<file path="src/rtl/univ_shift_reg.sv">
// -----------------------------------------------------------------------------
// univ_shift_reg
//
// Purpose:
//   WIDTH-bit universal register bank with complementary outputs. Each rising
//   Clk edge applies, in priority order: synchronous clear, synchronous set,
//   then one of eight Mode operations (hold, shift, rotate, load, invert).
//   Asynchronous Rst forces the bank to RST_VAL immediately.
//
// Parameters:
//   WIDTH    register width in bits, 2..64
//   RST_VAL  value forced into Q while Rst is high
//
// Ports:
//   Clk      in   clock, all state changes on the rising edge
//   Rst      in   asynchronous reset, active-high
//   Clr      in   synchronous clear (wins over Set)
//   Set      in   synchronous set, all bits to 1
//   Mode     in   [2:0] operation select
//   D        in   [WIDTH-1:0] parallel load data
//   SerR     in   serial input for shift-right, enters at the MSB
//   SerL     in   serial input for shift-left, enters at the LSB
//   Q        out  [WIDTH-1:0] register contents
//   Q_N      out  [WIDTH-1:0] complement of Q, held in its own register
//   SerOutR  out  Q[0], the bit a right shift discards next
//   SerOutL  out  Q[WIDTH-1], the bit a left shift discards next
//   Zero     out  1 when Q is all zeros
// -----------------------------------------------------------------------------
module univ_shift_reg #(
    parameter int               WIDTH   = 8,
    parameter logic [WIDTH-1:0] RST_VAL = '0
) (
    input  logic             Clk,
    input  logic             Rst,
    input  logic             Clr,
    input  logic             Set,
    input  logic [2:0]       Mode,
    input  logic [WIDTH-1:0] D,
    input  logic             SerR,
    input  logic             SerL,
    output logic [WIDTH-1:0] Q,
    output logic [WIDTH-1:0] Q_N,
    output logic             SerOutR,
    output logic             SerOutL,
    output logic             Zero
);

    // Mode encodings
    localparam logic [2:0] MODE_HOLD = 3'b000;
    localparam logic [2:0] MODE_SHR  = 3'b001;
    localparam logic [2:0] MODE_SHL  = 3'b010;
    localparam logic [2:0] MODE_LOAD = 3'b011;
    localparam logic [2:0] MODE_ROR  = 3'b100;
    localparam logic [2:0] MODE_ROL  = 3'b101;
    localparam logic [2:0] MODE_INV  = 3'b110;
    localparam logic [2:0] MODE_RSVD = 3'b111;

    logic [WIDTH-1:0] q_next;

    // Next-state selection. Clr is checked before Set so that both together
    // clear the bank. The reserved encoding is deliberately identical to hold.
    always_comb begin
        q_next = Q;
        if (Clr) begin
            q_next = '0;
        end else if (Set) begin
            q_next = '1;
        end else begin
            case (Mode)
                MODE_HOLD: q_next = Q;
                MODE_SHR:  q_next = {SerR, Q[WIDTH-1:1]};
                MODE_SHL:  q_next = {Q[WIDTH-2:0], SerL};
                MODE_LOAD: q_next = D;
                MODE_ROR:  q_next = {Q[0], Q[WIDTH-1:1]};
                MODE_ROL:  q_next = {Q[WIDTH-2:0], Q[WIDTH-1]};
                MODE_INV:  q_next = ~Q;
                MODE_RSVD: q_next = Q;
                default:   q_next = Q;
            endcase
        end
    end

    // Q and Q_N are separate registers loaded from the same next value, so
    // Q_N never lags Q and stays complementary through reset.
    always_ff @(posedge Clk or posedge Rst) begin
        if (Rst) begin
            Q   <= RST_VAL;
            Q_N <= ~RST_VAL;
        end else begin
            Q   <= q_next;
            Q_N <= ~q_next;
        end
    end

    // Status taps come straight off Q with no extra register stage.
    assign SerOutR = Q[0];
    assign SerOutL = Q[WIDTH-1];
    assign Zero    = (Q == '0);

endmodule

</file>
<file path="config.mk">
export PLATFORM = asap7
export DESIGN_NAME = univ_shift_reg
export DESIGN_NICKNAME = d
export VERILOG_FILES = /design/src/rtl/univ_shift_reg.sv
export SDC_FILE = /design/constraint.sdc
export NUM_CORES = 1
export LEC_CHECK = 0
export ABC_AREA = 1
export BUFFER_PORTS_ARGS = -buffer_cell BUFx2_ASAP7_75t_R
export CORE_MARGIN = 0.5
export CORE_UTILIZATION = 40
export CORNER = TC
export CTS_CLUSTER_DIAMETER = 15
export DETAILED_ROUTE_END_ITERATION = 10
export PLACE_DENSITY = 0.66
export SETUP_SLACK_MARGIN = 10.0
export SYNTH_ARGS = -nofsm -noshare
export SYNTH_HDL_FRONTEND = slang
export SYNTH_SLANG_ARGS = --single-unit
</file>
<file path="constraint.sdc">
# times in ps, capacitances in fF
create_clock -name Clk -period 263 [get_ports Clk]
set_clock_uncertainty 20 [all_clocks]
set_input_delay 26.3 -clock Clk [delete_from_list [all_inputs] [get_ports Clk]]
set_output_delay 26.3 -clock Clk [all_outputs]
set_load 2 [all_outputs]
</file>
==> flow_summary.toml <==
[yosys]
synth.most_common_cell = "INVx1"
synth_cell_types = 22
yosys_warnings = 1
synthDominantCellAreaShare_pct = 22.9
synthesis.area_um2 = 26.5
synth.area.top_cells = "DFFASRHQNx1 23%, NOR3x1 18%, NAND3x1 17%"
syn_inst = 199
synth_seq_area_share_pct = 22.9
yosysTopAreaCell = "DFFASRHQNx1"
ys_async_sr_fraction_pct = 100
synthFlopType = "DFFASRHQNx1"
yosys-top-cells-count = "33 x INVx1, 30 x NOR3x1, 28 x NAND3x1, 20 x AOI21x1, 18 x OAI21x1"
yosys_register_bits = 16
syn_area_per_cell_um2 = 0.133

[die]
die_y_um = 9.14
die_w_um = 9.14
die-area_um2 = 83.4
start_util_pct = 42.0
core-area_um2 = 63.0
num_rows = 29
ios = 36

[layout]
fin_nets = 298
diodes = 0
syn2layout_area_growth_pct = 28.0
fillers = 378
stdcell_area_um2 = 33.9
fin_cells = 338
drive_gt1_share_pct = 33.9

[place]
dp.cells = 311
port_buffers = 35
dp_hpwl_um = 435
dpl_cell_area_um2 = 31.6
gp_congestion = 0.533

[drt]
top_layer_used = "M5"
via_per_inst = 5.90
ant_nets = 0
drt-initial-drc-count = 12
vias = 1994
totalWireLength_um = 552
m4_length_um = 37
dr_wl_m3_um = 280
drc = 0
dr.pass1.iters = 2
wl_m2_um = 217
wl_per_cell_um = 1.63

[setup_path]
crit_chain = "BUFx3 > AND4x1 > AND2x2 > BUFx2"
crit_family = "flip-flops"
cp.required_ps = 217
cpPeakStageDelay_ps = 65
regToRegEndpoint = "Q_N[3]$_DFF_PP1_"
worstSetupStartpointType = "flop"
worstPathMaxFanout = 2
reg2reg_from = "Q[3]$_DFF_PP0_"
worst-path-buf-inv = 2
criticalPathCategory = "reg2out"
cp_slowest_cell = "DFFASRHQNx1"
rrSetupSlack_ps = 33
crit_path_end_kind = "output port"
crit_arrival_ps = 202
rr_worst_depth = 6

[status]
status = "finished, final reports clean"

[grt]
overflow = 0
grt_pass1_wl_um = 918
grt_max_degree = 16
grt_pass1_vias = 1999
grtUsageTotal_pct = 8.56

[clock_tree]
path_clk_slew_ps = 30
cts_buffers = 3
clock-root-buffer = "BUFx2"
htreeDepth = 1
cts_tree = "done"
clk_latency_ps = 44
clock-sinks = 16
cts_buffer_depth = 2

[timing]
min_period_ps = 248
slew_headroom_pct = 54.6
min_period_over_period_pct = 94.4
setup_violations = 0
fin_setup_tns_ps = 0
finalHoldViolations = 0
timing.fmax_ghz = 4.03
worstMarginPinSlew_ps = 145
drv_slew = 0
rsz0062_at_grt = "yes"

[power]
p_total_uw = 237
p_leak_nw = 22.3
powerDensity_nw_per_um2 = 6990
vdd_drop_max_mv = 1.78

[worst_hold_path]
hold_depth = 3
hp-start = "Clr"
holdPathEnd = "Q[1]$_DFF_PP0_"
worstHoldPathType = "in2reg"

[job]
maxCapViolCount = 0
==> how the worst max path moves through the flow <==
stage / slack, ps / end / cells after the start / startpoint
floorplan: 29 / Q_N[2]$_DFF_PP1_ / 6 / Q[2]$_DFF_PP0_
global placement: 17 / Q[2]$_DFF_PP0_ / 6 / Mode[2]
detailed placement: 16 / Q_N[2]$_DFF_PP1_ / 7 / Mode[2]
CTS: 10 / Zero / 4 / Q[3]$_DFF_PP0_
global route: 6 / Zero / 4 / Q[0]$_DFF_PP0_
finish: 15 / Zero / 4 / Q[0]$_DFF_PP0_
==> metal layers <==
metal  track usage [%]  up-vias
M1                   -      790
M7                   0        -
M3                17.6      111
M4               0.576       22
M5                2.75        0
M2                20.3     1071
M6                   0        0
==> what timing repair did <==
action	in CTS	in global routing
setup buffers	8	10
gates resized for setup	0	1
endpoints found under the hold margin	15	0
setup endpoints to repair	2	4
hold buffers	5	0
==> state kept, by name, indices dropped and copies added (netlist names) <==
name  count
Q_N       8
Q         8
==> placed cells by master (no fill, tap or decap) <==
cell type,count
BUFx2,43
AND3x1,1
INVx5,1
DFFASRHQNx1,16
NAND3x1,28
BUFx6f,3
NAND2x2,2
AND4x1,2
OAI21x1,18
NAND2x1,7
AOI21x1,20
INVx4,1
NOR2x1,15
TIEHIx1,16
BUFx8,1
BUFx3,36
AND2x2,3
INVx1,32
NOR2x2,1
OR2x2,1
OA21x2,1
NOR3x1,30
INVx2,2
==> kinds of logic (layout without fill, tap and decap cells) <==
| group | Yosys count | after routing | synth area share [%] |
|---|---|---|---|
| compound gates | 39 | 39 | 17.1 |
| buf+inv | 53 | 119 | 13.3 |
| flops | 16 | 16 | 22.9 |
| other cells | 1 | 16 | 0.165 |
| simple gates | 90 | 90 | 46.5 |
==> power breakdown <==
group,internal [mW],leakage (nW),total (mW),switching (mW)
logic,0.0492,19.0,0.121,0.0715
clock network,0.0245,0.443,0.0483,0.0239
registers,0.0650,2.88,0.0680,0.00305
==> metrics by stage <==
step           hold WS (ps)  setup WS (ps)  utilization [%]
6_report               2.05           14.6             53.8
5_1_grt               0.312           5.87             53.8
4_1_cts               0.934           10.4             52.4
3_5_place_dp           39.4           15.7             50.1
3_3_place_gp           40.3           17.3             50.1
2_1_floorplan          22.1           29.4                -
==> final cells by class <==
class | instances | area [µm²] | area share (%)
well taps | 58 | 1.69 | 4.99
tie cells | 16 | 0.700 | 2.06
inverters | 36 | 1.71 | 5.03
flip-flops and latches | 16 | 6.07 | 17.9
clock buffers | 4 | 0.394 | 1.16
repair buffers | 79 | 6.50 | 19.2
multi-input cells | 129 | 16.8 | 49.7
==> worst reg2reg max path, delay by kind of cell (launching register included) <==
| kind | cells | stage delay (ps) |
|---|---|---|
| AOI/OAI and AO/OA | 1 | 14 |
| buffers and inverters | 3 | 67 |
| and+or+nand+nor | 2 | 48 |
| DFF | 1 | 66 |
(Power assumes the default switching activity.)
